`config.mk`:
```
export PLATFORM = asap7
export DESIGN_NAME = graph_param_ctrl
export DESIGN_NICKNAME = d
export VERILOG_FILES = /design/src/rtl/graph_param_ctrl.sv
export SDC_FILE = /design/constraint.sdc
export NUM_CORES = 1
export LEC_CHECK = 0
export BUFFER_PORTS_ARGS = -buffer_cell BUFx2_ASAP7_75t_R
export CAP_MARGIN = 5
export CORE_MARGIN = 1
export CORE_UTILIZATION = 46
export CORNER = BC
export DETAILED_ROUTE_END_ITERATION = 10
export GPL_ROUTABILITY_DRIVEN = 0
export PLACE_DENSITY = 0.65
export RECOVER_POWER = 100
export SYNTH_ARGS = -nofsm -noshare
export SYNTH_HDL_FRONTEND = slang
export SYNTH_SLANG_ARGS = --single-unit
```
`constraint.sdc`:
```
# times in ps, capacitances in fF
create_clock -name clk -period 265 [get_ports clk]
set_clock_uncertainty 20 [all_clocks]
set_input_delay 53 -clock clk [delete_from_list [all_inputs] [get_ports clk]]
set_output_delay 53 -clock clk [all_outputs]
set_load 2 [all_outputs]
```
`src/rtl/graph_param_ctrl.sv`:
```
// rtl/graph_param_ctrl.sv - frame-synchronous round-robin parameter controller (optional GRAPH_PARAM_CTRL_REPEAT_EN)
module graph_param_ctrl #(
    parameter int WIDTH  = 12,
    parameter int STEP   = 50,
    parameter int A_INIT = 250,
    parameter int B_INIT = 0,
    parameter int P_MIN  = 0,
    parameter int P_MAX  = 799
) (
    input  logic             clk,
    input  logic             reset,
    input  logic             vsync,
    input  logic [3:0]       req,
    output logic [WIDTH-1:0] param_a,
    output logic [WIDTH-1:0] param_b,
    output logic [3:0]       pending,
    output logic [3:0]       grant,
    output logic             update,
    output logic             busy
);

    typedef enum logic [1:0] {IDLE, ARB, APPLY} state_t;

    localparam logic [WIDTH:0] STEP_X = STEP[WIDTH:0];
    localparam logic [WIDTH:0] MIN_X  = P_MIN[WIDTH:0];
    localparam logic [WIDTH:0] MAX_X  = P_MAX[WIDTH:0];

    state_t     state, state_nxt;
    logic       vsync_d;
    logic       fs;
    logic [1:0] rr_ptr;
    logic [1:0] idx;
    logic [1:0] pick;
    logic [1:0] cand;
    logic       found;
    logic       apply_now;

    assign fs        = vsync_d & ~vsync;
    assign apply_now = (state == APPLY);

    function automatic logic [WIDTH-1:0] step_up(input logic [WIDTH-1:0] p);
        logic [WIDTH:0] sum;
        sum = {1'b0, p} + STEP_X;
        return (sum > MAX_X) ? MAX_X[WIDTH-1:0] : sum[WIDTH-1:0];
    endfunction

    function automatic logic [WIDTH-1:0] step_down(input logic [WIDTH-1:0] p);
        return ({1'b0, p} < (MIN_X + STEP_X)) ? MIN_X[WIDTH-1:0] : (p - STEP_X[WIDTH-1:0]);
    endfunction

    // Round-robin search starting just after the last served requester
    always_comb begin
        pick  = rr_ptr + 2'd1;
        cand  = '0;
        found = 1'b0;
        for (int k = 1; k <= 4; k++) begin
            cand = rr_ptr + 2'(k);
            if (!found && pending[cand]) begin
                pick  = cand;
                found = 1'b1;
            end
        end
    end

`ifdef GRAPH_PARAM_CTRL_REPEAT_EN
    logic [1:0] cnt [4];

    // Per-requester saturating press counters; a press during its own service cancels the decrement
    always_ff @(posedge clk or negedge reset) begin
        if (!reset) begin
            for (int i = 0; i < 4; i++) cnt[i] <= 2'd0;
        end else begin
            for (int i = 0; i < 4; i++) begin
                if (req[i] && !(apply_now && idx == 2'(i))) begin
                    if (cnt[i] != 2'd3) cnt[i] <= cnt[i] + 2'd1;
                end else if (!req[i] && apply_now && idx == 2'(i) && cnt[i] != 2'd0) begin
                    cnt[i] <= cnt[i] - 2'd1;
                end
            end
        end
    end

    // Pending means at least one queued press
    always_comb begin
        for (int i = 0; i < 4; i++) pending[i] = (cnt[i] != 2'd0);
    end
`else
    logic [3:0] pend_q;
    logic [3:0] pend_clr;

    assign pend_clr = apply_now ? (4'b0001 << idx) : 4'b0000;
    assign pending  = pend_q;

    // Single pending flag per requester; a new press wins over the clear
    always_ff @(posedge clk or negedge reset) begin
        if (!reset) pend_q <= 4'b0000;
        else        pend_q <= (pend_q & ~pend_clr) | req;
    end
`endif

    // FSM state register
    always_ff @(posedge clk or negedge reset) begin
        if (!reset) state <= IDLE;
        else        state <= state_nxt;
    end

    // FSM next-state: one arbitration per frame start, frame starts while busy are dropped
    always_comb begin
        state_nxt = state;
        case (state)
            IDLE:    if (fs && (|pending)) state_nxt = ARB;
            ARB:     state_nxt = APPLY;
            APPLY:   state_nxt = IDLE;
            default: state_nxt = IDLE;
        endcase
    end

    // FSM outputs
    always_comb begin
        busy = (state != IDLE);
    end

    // Datapath: vsync history, winner latch, parameter update and strobes
    always_ff @(posedge clk or negedge reset) begin
        if (!reset) begin
            vsync_d <= 1'b1;
            rr_ptr  <= 2'd3;
            idx     <= 2'd0;
            param_a <= A_INIT[WIDTH-1:0];
            param_b <= B_INIT[WIDTH-1:0];
            grant   <= 4'b0000;
            update  <= 1'b0;
        end else begin
            vsync_d <= vsync;
            grant   <= 4'b0000;
            update  <= 1'b0;
            if (state == ARB) idx <= pick;
            if (apply_now) begin
                case (idx)
                    2'd0: param_a <= step_up(param_a);
                    2'd1: param_a <= step_down(param_a);
                    2'd2: param_b <= step_up(param_b);
                    default: param_b <= step_down(param_b);
                endcase
                grant  <= 4'b0001 << idx;
                update <= 1'b1;
                rr_ptr <= idx;
            end
        end
    end

endmodule

```
# After elaboration in Yosys (flattened, before gate mapping)

Cells that the tools add are included.

Add/subtract/negate cells: 7
Order comparisons: 8
Eq/ne operators: 5
Shift-type cells: 1
Multiplexer cells: 24
Bitwise logic cells: 6
Reduce and logical (&&, ||, !) cells: 15

Operators with widths:

| kind                    | count |
|---|---|
| $mux W12                | 4 |
| $pmux W12 S2            | 2 |
| $add A12 B6 Y13 const B | 2 |
| $gt A13 B10 Y1 const B  | 2 |
| $lt A12 B6 Y1 const B   | 2 |
| $sub A12 B6 Y12 const B | 2 |
| $lt A2 B3 Y1 const B    | 4 |
| $bmux W1 S2             | 4 |
| $mux W1                 | 8 |
| $mux W2                 | 4 |
| $add A2 B2 Y2 const B   | 2 |
| $and A4 B4 Y4           | 1 |
| $eq A2 B1 Y1 const B    | 2 |
| $eq A2 B2 Y1 const B    | 2 |
| $logic_and A1 B1 Y1     | 4 |
| $logic_not A2 Y1        | 2 |
| $mux W4                 | 1 |
| $not A4 Y4              | 1 |
| $or A4 B4 Y4            | 1 |
| $pmux W2 S2             | 1 |
| $reduce_and A2 Y1       | 2 |
| $reduce_bool A2 Y1      | 2 |
| $reduce_or A4 Y1        | 1 |
| $shl A1 B2 Y4 const A   | 1 |
| 6 further kinds         | 9 |

Register bits after elaboration: 40
Word-level logic and storage cells: 75

# Depth between registers and ports, before layout

Gate-level depths: netlist of the first run.

Word-level depth: 13
Mapped depth: 7
Gate-level depth less buffers: 5

# Worst setup path after synthesis of the first run

Ideal clock, no wire load.

Kind: reg2reg
From: reg param_a[1]
To: reg param_a[8]
Data arrival time: 187.7 ps
Setup slack: 51.9 ps
Stages on the path, launching flop included: 7
Path buffers: 1
Clock period less this slack: 213.1 ps
Cells stage by stage: DFFASRHQNx1 AND3x1 OA21x2 AOI21x1 BUFx3 AO32x1 OA22x2

Cells in the longest elaborated chain, start to end: 4
Elaborated cells on any way between the ends: 7
Classes of those cells: add/sub (2); order compare (2); mux (3)

RTL lines:

| item                   | RTL line | source |
|---|---|---|
| from (decl)            | 14       | `output logic [WIDTH-1:0] param_a,` |
| from (signal assigned) | 129      | `param_a <= A_INIT[WIDTH-1:0];` |
| from (signal assigned) | 140      | `2'd0: param_a <= step_up(param_a);` |
| from (signal assigned) | 141      | `2'd1: param_a <= step_down(param_a);` |
| $add A12 B6 Y13        | 43       | `sum = {1'b0, p} + STEP_X;` |
| $gt A13 B10 Y1         | 44       | `return (sum > MAX_X) ? MAX_X[WIDTH-1:0] : sum[WIDTH-1:0];` |
| $mux W12               | 44       |  |
| $pmux W12 S2 *         | 139      | `case (idx)` |

Every way passes the cells marked *; elsewhere a longest branch is shown, timed or not.
A chain may end at the register's enable or synchronous reset.

# Final worst setup path of the first run

From: reg idx[1]
To: reg param_b[7]

Cells in the longest elaborated chain, start to end: 4
Elaborated cells on any way between the ends: 7
Classes of those cells: eq/ne (2); mux (1); bitwise (1); reduce/logical (3)

RTL lines:

| item                                             | RTL line | source |
|---|---|---|
| from (decl)                                      | 32       | `logic [1:0] idx;` |
| from (signal assigned)                           | 137      | `if (state == ARB) idx <= pick;` |
| $eq A2 B1 Y1 or $logic_not A2 Y1 (tied branches) | 139      |  |
| $reduce_or A2 Y1 (no source line)                | -        |  |
| $not A1 Y1 (no source line)                      | -        |  |
| $reduce_and A2 Y1 (no source line)               | -        |  |
| to (signal assigned)                             | 130      | `param_b <= B_INIT[WIDTH-1:0];` |
| to (signal assigned)                             | 142      | `2'd2: param_b <= step_up(param_b);` |
| to (signal assigned)                             | 143      | `default: param_b <= step_down(param_b);` |
| to (decl)                                        | 15       | `output logic [WIDTH-1:0] param_b,` |

Parallel ways exist; a longest one is shown, timed or not.

==> metrics.txt, run 1 <==
# TYPE chip_impl_metric gauge
chip_impl_metric{name="grt_first_pass_wirelength",unit="um"} 1350
chip_impl_metric{name="drv_slew",unit=""} 0
chip_impl_metric{name="ff_latch_area",unit="um2"} 15.2
chip_impl_info{name="synth.most_common_cell",value="INVx1_ASAP7_75t_R"} 1
chip_impl_metric{name="dieHeight",unit="um"} 11.5
chip_impl_metric{name="grt_pass1_vias",unit=""} 2854
chip_impl_metric{name="postSynth.asyncResetShare",unit="%"} 100
chip_impl_metric{name="r2r_slack",unit="ps"} 27
chip_impl_metric{name="grt_max_degree",unit=""} 31
chip_impl_info{name="worst_r2r_startpoint",value="idx[1]$_DFFE_PN0P_"} 1
chip_impl_metric{name="p_sw",unit="W"} 0.000564
chip_impl_info{name="synth_top_cells_by_count",value="INVx1_ASAP7_75t_R, DFFASRHQNx1_ASAP7_75t_R, AO21x1_ASAP7_75t_R"} 1
chip_impl_metric{name="power-per-cell-area",unit="nW/um2"} 26500
chip_impl_metric{name="clockPowerShare",unit="%"} 8.7
chip_impl_metric{name="floorplan.rows",unit=""} 34
chip_impl_metric{name="cts-buffers-inserted",unit=""} 5
chip_impl_metric{name="synth.cell_area",unit="um2"} 41.4
chip_impl_metric{name="combinationalPowerShare",unit="%"} 60.8
chip_impl_metric{name="timing.final.crit_share",unit="%"} 90.0
chip_impl_metric{name="max_freq",unit="MHz"} 4190
chip_impl_metric{name="power",unit="W"} 0.00126
chip_impl_metric{name="initial_utilization",unit="%"} 47.8
chip_impl_info{name="cts-root-buf",value="BUFx2_ASAP7_75t_R"} 1
chip_impl_metric{name="number_of_vias_in_the_routed_layout",unit=""} 3206
chip_impl_metric{name="worst-slew-pin-transition",unit="ps"} 114
chip_impl_metric{name="cp_slowest_stage_delay",unit="ps"} 69
chip_impl_info{name="synth_area_leaders",value="DFFASRHQNx1_ASAP7_75t_R, OA21x2_ASAP7_75t_R, AO21x1_ASAP7_75t_R"} 1
chip_impl_metric{name="synth_area_per_cell",unit="um2"} 0.132
chip_impl_info{name="worst_setup_path_startpoint",value="idx[1]$_DFFE_PN0P_"} 1
chip_impl_metric{name="worstSetupPathDepth",unit=""} 5
chip_impl_metric{name="globalRouteOverflowTotal",unit=""} 0
chip_impl_metric{name="syn_to_final_growth",unit="%"} 15.0
chip_impl_metric{name="grt_util_m3",unit="%"} 14.8
chip_impl_info{name="setup_repair_after_global_routing_missed_its_margin",value="false"} 1
chip_impl_info{name="cts_tree",value="built"} 1
chip_impl_metric{name="initialDrtViolationCount",unit=""} 128
chip_impl_metric{name="total_leakage_power",unit="nW"} 24.2
chip_impl_metric{name="postRouteAntennaNets",unit=""} 0
chip_impl_info{name="cp-endpoint",value="param_b[7]$_DFFE_PN0P_"} 1
chip_impl_info{name="critical_path.endpoint_type",value="flip-flop"} 1
chip_impl_metric{name="die_w",unit="um"} 11.5
chip_impl_metric{name="fin_cells",unit=""} 460
chip_impl_metric{name="footprint_of_the_multi_input_gates",unit="um2"} 22.2
chip_impl_metric{name="die_area",unit="um2"} 132
chip_impl_metric{name="p_int",unit="W"} 0.000697
chip_impl_metric{name="placeableCoreArea",unit="um2"} 86.8
chip_impl_metric{name="routed_via_density",unit=""} 6.97
chip_impl_metric{name="netlist_instances",unit=""} 314
chip_impl_info{name="grt_busiest_layer",value="M2"} 1
chip_impl_metric{name="ys_types",unit=""} 36
chip_impl_info{name="timing.critical_path.cells",value="INVx1, AND4x1, OA21x2, AO221x1, OA21x2"} 1
chip_impl_metric{name="cp_data_arrival_time",unit="ps"} 246
chip_impl_info{name="critPathKind",value="flip-flop to flip-flop"} 1
chip_impl_info{name="hold_path.class",value="primary input to async pin"} 1
chip_impl_info{name="critical_path.slowest_cell",value="DFFASRHQNx1_ASAP7_75t_R"} 1
chip_impl_metric{name="post-route-min-period",unit="ps"} 238
chip_impl_metric{name="grt_use_m2",unit="%"} 18.6
chip_impl_metric{name="max-clock-path-buffers",unit=""} 2
chip_impl_metric{name="final.fill_count",unit=""} 510
chip_impl_metric{name="report.final.setup_viol",unit=""} 0
chip_impl_metric{name="power.switching_fraction",unit="%"} 44.7
chip_impl_metric{name="synth_top_cell_area_share",unit="%"} 36.6
chip_impl_info{name="critical_path.top_delay_family",value="flip-flops"} 1
chip_impl_info{name="worstReg2RegEnd",value="param_b[7]$_DFFE_PN0P_"} 1
chip_impl_metric{name="seq_area_frac_synth",unit="%"} 36.6
chip_impl_metric{name="grt_use_m4",unit="%"} 1.92
chip_impl_info{name="run_status",value="completed"} 1
chip_impl_metric{name="synth-warning-count",unit=""} 1
chip_impl_metric{name="drt_pass1_iterations",unit=""} 4
chip_impl_info{name="synthFlopType",value="DFFASRHQNx1_ASAP7_75t_R"} 1
chip_impl_metric{name="synth_seq_cells",unit=""} 40
chip_impl_metric{name="rr_worst_depth",unit=""} 5
chip_impl_metric{name="fin_hold_viols",unit=""} 0
chip_impl_metric{name="relative_slew_slack",unit="%"} 64.4
chip_impl_metric{name="dpl.hpwl",unit="um"} 597
chip_impl_metric{name="worst-path-max-fanout",unit=""} 9
chip_impl_metric{name="globalRouteTotalUtil",unit="%"} 7.59
chip_impl_metric{name="remaining_drc_errors",unit=""} 0
chip_impl_metric{name="htree_num_levels",unit=""} 2
chip_impl_metric{name="post_route_cells_drive_above_1_share",unit="%"} 33.9
chip_impl_metric{name="post_place_cells",unit=""} 447
chip_impl_metric{name="cap_violations",unit=""} 0
chip_impl_metric{name="ir_drop",unit="mV"} 6.43
chip_impl_metric{name="cp.required",unit="ps"} 273
chip_impl_info{name="synth_area_leader_cell",value="DFFASRHQNx1_ASAP7_75t_R"} 1
chip_impl_metric{name="final_stage_net_count",unit=""} 399
chip_impl_metric{name="cts.repair_timing.setup_buffer_count",unit=""} 0
chip_impl_metric{name="diodes",unit=""} 0
chip_impl_info{name="cpMostUsedCell",value="OA21x2_ASAP7_75t_R"} 1
chip_impl_metric{name="clkSinkCount",unit=""} 40
chip_impl_metric{name="fin_tns_setup",unit="ps"} 0
chip_impl_metric{name="port-buffer-count",unit=""} 40
chip_impl_metric{name="worstPathBufferInverterCount",unit=""} 1
chip_impl_metric{name="seq_power_share",unit="%"} 30.6
chip_impl_metric{name="avgRoutedWirePerCell",unit="um"} 1.80
chip_impl_metric{name="cts.clk_slew.worst_paths",unit="ps"} 29
chip_impl_metric{name="floorplan.io_pins",unit=""} 41
chip_impl_info{name="worst_setup_path_start_kind",value="flip-flop"} 1
chip_impl_metric{name="clock_latency",unit="ps"} 40
chip_impl_metric{name="wl",unit="um"} 830
-- placed cells by master, fill, tap and decap left out, drive strengths merged, types with 2 or more instances in the layout --
cell type / count
OAI21: 7
AND2: 16
OA211: 10
OAI22: 3
XNOR2: 6
AND3: 14
AND5: 3
AO21: 23
NAND2: 18
INV: 50
OR3: 13
NOR2: 9
AO22: 5
AOI221: 2
AOI21: 6
AND4: 6
AO221: 8
TIEHI: 40
AO32: 4
OR2: 4
XOR2: 2
AO211: 2
BUF: 59
OA21: 22
DFFASRHQN: 40
OA22: 3
OA31: 4
OR4: 9
-- power groups by stage --
stage | Sequential [W] | Combinational [W] | Clock (W)
floorplan | 0.000337 | 0.000722 | 0
global placement | 0.000391 | 0.000765 | 0
detailed placement | 0.000393 | 0.000766 | 0
CTS | 0.000387 | 0.000770 | 0.000111
global route | 0.000393 | 0.000799 | 0.000116
finish | 0.000386 | 0.000766 | 0.000109
-- sequential cells by signal, summed over array words and instances, names as in the netlist, 2 cells and up --
register and cells:
state 2, pending 4, rr_ptr 2, param_a 12, param_b 12, grant 4
idx 2
-- repair_timing --
action / 4_1_cts / 5_1_grt
resized for setup: 0 / 0
setup endpoints to repair: 0 / 0
endpoints found under the hold margin: 5 / 0
hold buffers: 6 / 0
-- layer usage --
layer | share of wire [%] | routed length [um]
M2 | 41 | 338
M3 | 49 | 403
M4 | 8.0 | 66
M5 | 2.8 | 23
M6 | 0 | 0
M7 | 0 | 0
-- final cells by class --
type | count | share of cell area (%)
clock inverter | 2 | 0.306
inverter | 48 | 4.44
sequential | 40 | 31.8
tie | 40 | 3.67
timing repair buffer | 54 | 8.32
multi-input combinational | 203 | 46.5
tap | 68 | 4.16
clock buffer | 5 | 0.765
-- worst register-to-register path, stage by stage (launching register included) --
cell and delay, ps:
DFFASRHQNx1_ASAP7_75t_R 69, INVx1_ASAP7_75t_R 32, AND4x1_ASAP7_75t_R 38, OA21x2_ASAP7_75t_R 29, AO221x1_ASAP7_75t_R 23, OA21x2_ASAP7_75t_R 16
-- stage by stage --
stage	setup slack, ps	util, %	instance area, um2	hold WS (ps)
2_1_floorplan	51.9	-	43.1	7.21
3_3_place_gp	38.1	54.0	46.8	19.4
3_5_place_dp	35.2	54.0	46.8	19.7
4_1_cts	30.4	55.1	47.8	7.70
5_1_grt	20.4	54.9	47.7	7.74
6_report	26.6	54.9	47.7	4.90
-- worst min-delay path by stage --
stage	start	end	cells past startpoint
final	reset	grant[1]$_DFF_PN0_	1
after global routing	reset	grant[1]$_DFF_PN0_	1
after CTS	reset	grant[1]$_DFF_PN0_	1
after detailed placement	param_b[11]$_DFFE_PN0P_	param_b[11]$_DFFE_PN0P_	1
after global placement	param_b[11]$_DFFE_PN0P_	param_b[11]$_DFFE_PN0P_	1
after floorplan	reset	param_a[1]$_DFFE_PN1P_	0
-- cell families after synthesis --
family | Yosys count | synth area share (%)
simple gates | 94 | 20.8
flops | 40 | 36.6
xor+xnor | 8 | 3.10
buf+inv | 70 | 9.78
other cells | 1 | 0.106
compound gates | 101 | 29.6
No activity file was read; power rests on OpenSTA's default activity.
==> inputs of run 2 (changes only) <==
--- a/config.mk
+++ b/config.mk
@@ -7,12 +7,13 @@
 export LEC_CHECK = 0
 export BUFFER_PORTS_ARGS = -buffer_cell BUFx2_ASAP7_75t_R
 export CAP_MARGIN = 5
+export CORE_ASPECT_RATIO = 1.1
 export CORE_MARGIN = 1
-export CORE_UTILIZATION = 46
+export CORE_UTILIZATION = 45
 export CORNER = BC
 export DETAILED_ROUTE_END_ITERATION = 10
 export GPL_ROUTABILITY_DRIVEN = 0
-export PLACE_DENSITY = 0.65
+export PLACE_DENSITY = 0.64
 export RECOVER_POWER = 100
 export SYNTH_ARGS = -nofsm -noshare
 export SYNTH_HDL_FRONTEND = slang
==> run 2 against run 1 <==
Against the previous run:
- design area increased by 0.31%
- cell count increased by 0.87%
- combinational power about the same
- clock power increased by 13%
- via count decreased by 0.62%
- total power increased by 1.4%
- first-iteration DRC count decreased by 9.4%
- register-to-register slack improved by 2 ps
- wire length increased by 4.6%
- fmax decreased by 1.7%
- sequential cell count unchanged
==> metrics.txt, run 2 (same netlist as run 1, synthesis figures left out) <==
# TYPE chip_impl_metric gauge
chip_impl_info{name="run_status",value="completed"} 1
chip_impl_info{name="cts_tree",value="built"} 1
chip_impl_metric{name="dieHeight",unit="um"} 12.1
chip_impl_metric{name="fin_hold_viols",unit=""} 0
chip_impl_metric{name="relative_slew_slack",unit="%"} 65.6
chip_impl_metric{name="ir_drop",unit="mV"} 4.98
chip_impl_metric{name="globalRouteTotalUtil",unit="%"} 7.82
chip_impl_metric{name="port-buffer-count",unit=""} 40
chip_impl_metric{name="max_freq",unit="MHz"} 4120
chip_impl_info{name="critPathKind",value="flip-flop to primary output"} 1
chip_impl_info{name="layout.cells.most_common",value="BUFx2_ASAP7_75t_R"} 1
chip_impl_metric{name="worst-path-max-fanout",unit=""} 6
chip_impl_metric{name="post-route-min-period",unit="ps"} 243
chip_impl_metric{name="clock_latency",unit="ps"} 42
chip_impl_metric{name="total_routed_wire_length_on_the_m2_layer",unit="um"} 328
chip_impl_metric{name="timing.final.crit_share",unit="%"} 91.6
chip_impl_metric{name="cp_data_arrival_time",unit="ps"} 170
chip_impl_info{name="critical_path.endpoint_type",value="primary output"} 1
chip_impl_metric{name="cp.required",unit="ps"} 192
chip_impl_metric{name="routed-wl-m3",unit="um"} 458
chip_impl_metric{name="htree_num_levels",unit=""} 2
chip_impl_metric{name="post-place-ws",unit="ps"} 35.0
chip_impl_metric{name="floorplan.rows",unit=""} 36
chip_impl_metric{name="grt_pass1_vias",unit=""} 3016
chip_impl_metric{name="post_place_cells",unit=""} 450
chip_impl_metric{name="die_area",unit="um2"} 135
chip_impl_metric{name="fin_cells",unit=""} 464
chip_impl_metric{name="drv_slew",unit=""} 0
chip_impl_metric{name="drt_pass1_iterations",unit=""} 4
chip_impl_metric{name="number_of_vias_in_the_routed_layout",unit=""} 3186
chip_impl_info{name="setup_repair_after_global_routing_missed_its_margin",value="false"} 1
chip_impl_metric{name="worst_case_setup_margin_in_the_final_layout",unit="ps"} 22.4
chip_impl_metric{name="routed_via_density",unit=""} 6.87
chip_impl_metric{name="worst-slew-pin-transition",unit="ps"} 110
chip_impl_metric{name="floorplan.io_pins",unit=""} 41
chip_impl_metric{name="cap_violations",unit=""} 0
chip_impl_metric{name="report.final.setup_viol",unit=""} 0
chip_impl_info{name="hold_path.class",value="primary input to async pin"} 1
chip_impl_metric{name="diodes",unit=""} 0
chip_impl_metric{name="grt_first_pass_wirelength",unit="um"} 1390
chip_impl_metric{name="total_leakage_power",unit="nW"} 24.2
chip_impl_metric{name="layout.core_utilization",unit="%"} 54.2
chip_impl_metric{name="remaining_drc_errors",unit=""} 0
chip_impl_metric{name="clkSinkCount",unit=""} 40
chip_impl_metric{name="wl",unit="um"} 868
chip_impl_metric{name="cts.clk_slew.worst_paths",unit="ps"} 33
chip_impl_metric{name="die_w",unit="um"} 11.1
chip_impl_metric{name="syn_to_final_growth",unit="%"} 15.4
chip_impl_metric{name="final.fill_count",unit=""} 506
chip_impl_metric{name="cts-buffers-inserted",unit=""} 5
chip_impl_info{name="worst_setup_path_start_kind",value="flip-flop"} 1
chip_impl_metric{name="power-per-cell-area",unit="nW/um2"} 26700
chip_impl_metric{name="dpl.hpwl",unit="um"} 636
chip_impl_metric{name="post_cts_resized",unit=""} 0
chip_impl_metric{name="avgRoutedWirePerCell",unit="um"} 1.87
chip_impl_metric{name="initialDrtViolationCount",unit=""} 116
chip_impl_metric{name="placeableCoreArea",unit="um2"} 88.2
chip_impl_metric{name="fin_tns_setup",unit="ps"} 0
chip_impl_info{name="mostFrequentLayoutCells",value="BUFx2_ASAP7_75t_R, INVx1_ASAP7_75t_R, DFFASRHQNx1_ASAP7_75t_R, TIEHIx1_ASAP7_75t_R, AO21x1_ASAP7_75t_R"} 1
chip_impl_metric{name="final_stage_net_count",unit=""} 398
chip_impl_info{name="reg.largest.list",value="param_a x12, param_b x12"} 1
chip_impl_metric{name="max-clock-path-buffers",unit=""} 2
chip_impl_metric{name="postRouteAntennaNets",unit=""} 0
chip_impl_metric{name="post_route_cells_drive_above_1_share",unit="%"} 33.9
chip_impl_info{name="cts-root-buf",value="BUFx2_ASAP7_75t_R"} 1
chip_impl_metric{name="globalRouteOverflowTotal",unit=""} 0
chip_impl_metric{name="initial_utilization",unit="%"} 47.0
chip_impl_metric{name="grt_max_degree",unit=""} 30
chip_impl_metric{name="route.m4.wl",unit="um"} 63
run 2: cell types whose count changed in the layout (fill, tap and decap cells not counted), sizes merged:
cell | before | now
BUF | 59 | 58
INV | 50 | 51
run 2: area by class of cell:
| class | instances | area (um2) | area share, % |
|---|---|---|---|
| clock inverters | 3 | 0.262 | 0.549 |
| inverters | 48 | 2.11 | 4.42 |
| clock buffers | 5 | 0.365 | 0.762 |
| multi-input cells | 203 | 22.2 | 46.4 |
| well taps | 72 | 2.10 | 4.39 |
| tie cells | 40 | 1.75 | 3.66 |
| flip-flops and latches | 40 | 15.2 | 31.7 |
| repair buffers | 53 | 3.88 | 8.11 |
run 2: per-stage QoR:
stage | cell area [um2] | hold slack [ps] | power [W]
6_report | 47.8 | 5.68 | 0.00128
5_1_grt | 47.8 | 6.41 | 0.00133
4_1_cts | 47.9 | 5.84 | 0.00129
3_5_place_dp | 46.8 | 20.0 | 0.00116
3_3_place_gp | 46.8 | 19.1 | 0.00116
2_1_floorplan | 43.1 | 7.21 | 0.00106
run 2: worst paths after layout:
kind                                         startpoint                 endpoint  slack (ps)  cells after the start
worst max-delay path             param_b[1]$_DFFE_PN0P_               param_b[1]          22                      3
worst min-delay path                              reset   param_b[9]$_DFFE_PN0P_           6                      1
worst max register to register       idx[1]$_DFFE_PN0P_   param_b[7]$_DFFE_PN0P_          29                      5
worst min register to register  param_b[11]$_DFFE_PN0P_  param_b[11]$_DFFE_PN0P_          20                      1
max in group asynchronous                         reset       grant[3]$_DFF_PN0_         159                      2
min in group clk                                 req[3]     pending[3]$_DFF_PN0_           9                      4
run 2: layer usage:
metal / vias to the layer above / GRT usage [%] / part of all wire (%)
M5: 0 / 1.71 / 2.1
M4: 21 / 2.27 / 7.3
M1: 1214 / - / -
M3: 142 / 16.9 / 53
M7: - / 0 / 0
M6: 0 / 0 / 0
M2: 1809 / 17.0 / 38
run 2: worst max-delay path: stages (launching register included):
cell and delay [ps]:
DFFASRHQNx1_ASAP7_75t_R 64, BUFx2_ASAP7_75t_R 29, INVx1_ASAP7_75t_R 16, BUFx2_ASAP7_75t_R 19
run 2: repair_timing:
action                                 in CTS  in global routing
setup buffers                               0                  0
endpoints found under the hold margin       5                  0
hold buffers                                6                  0
run 2: power by group:
| part | leakage (nW) | internal, W | switching [W] | total, W |
|---|---|---|---|---|
| clock network | 0.413 | 0.0000341 | 0.0000892 | 0.000123 |
| logic | 19.3 | 0.000387 | 0.000377 | 0.000764 |
| registers | 4.46 | 0.000277 | 0.000114 | 0.000391 |
| total | 24.2 | 0.000699 | 0.000579 | 0.00128 |
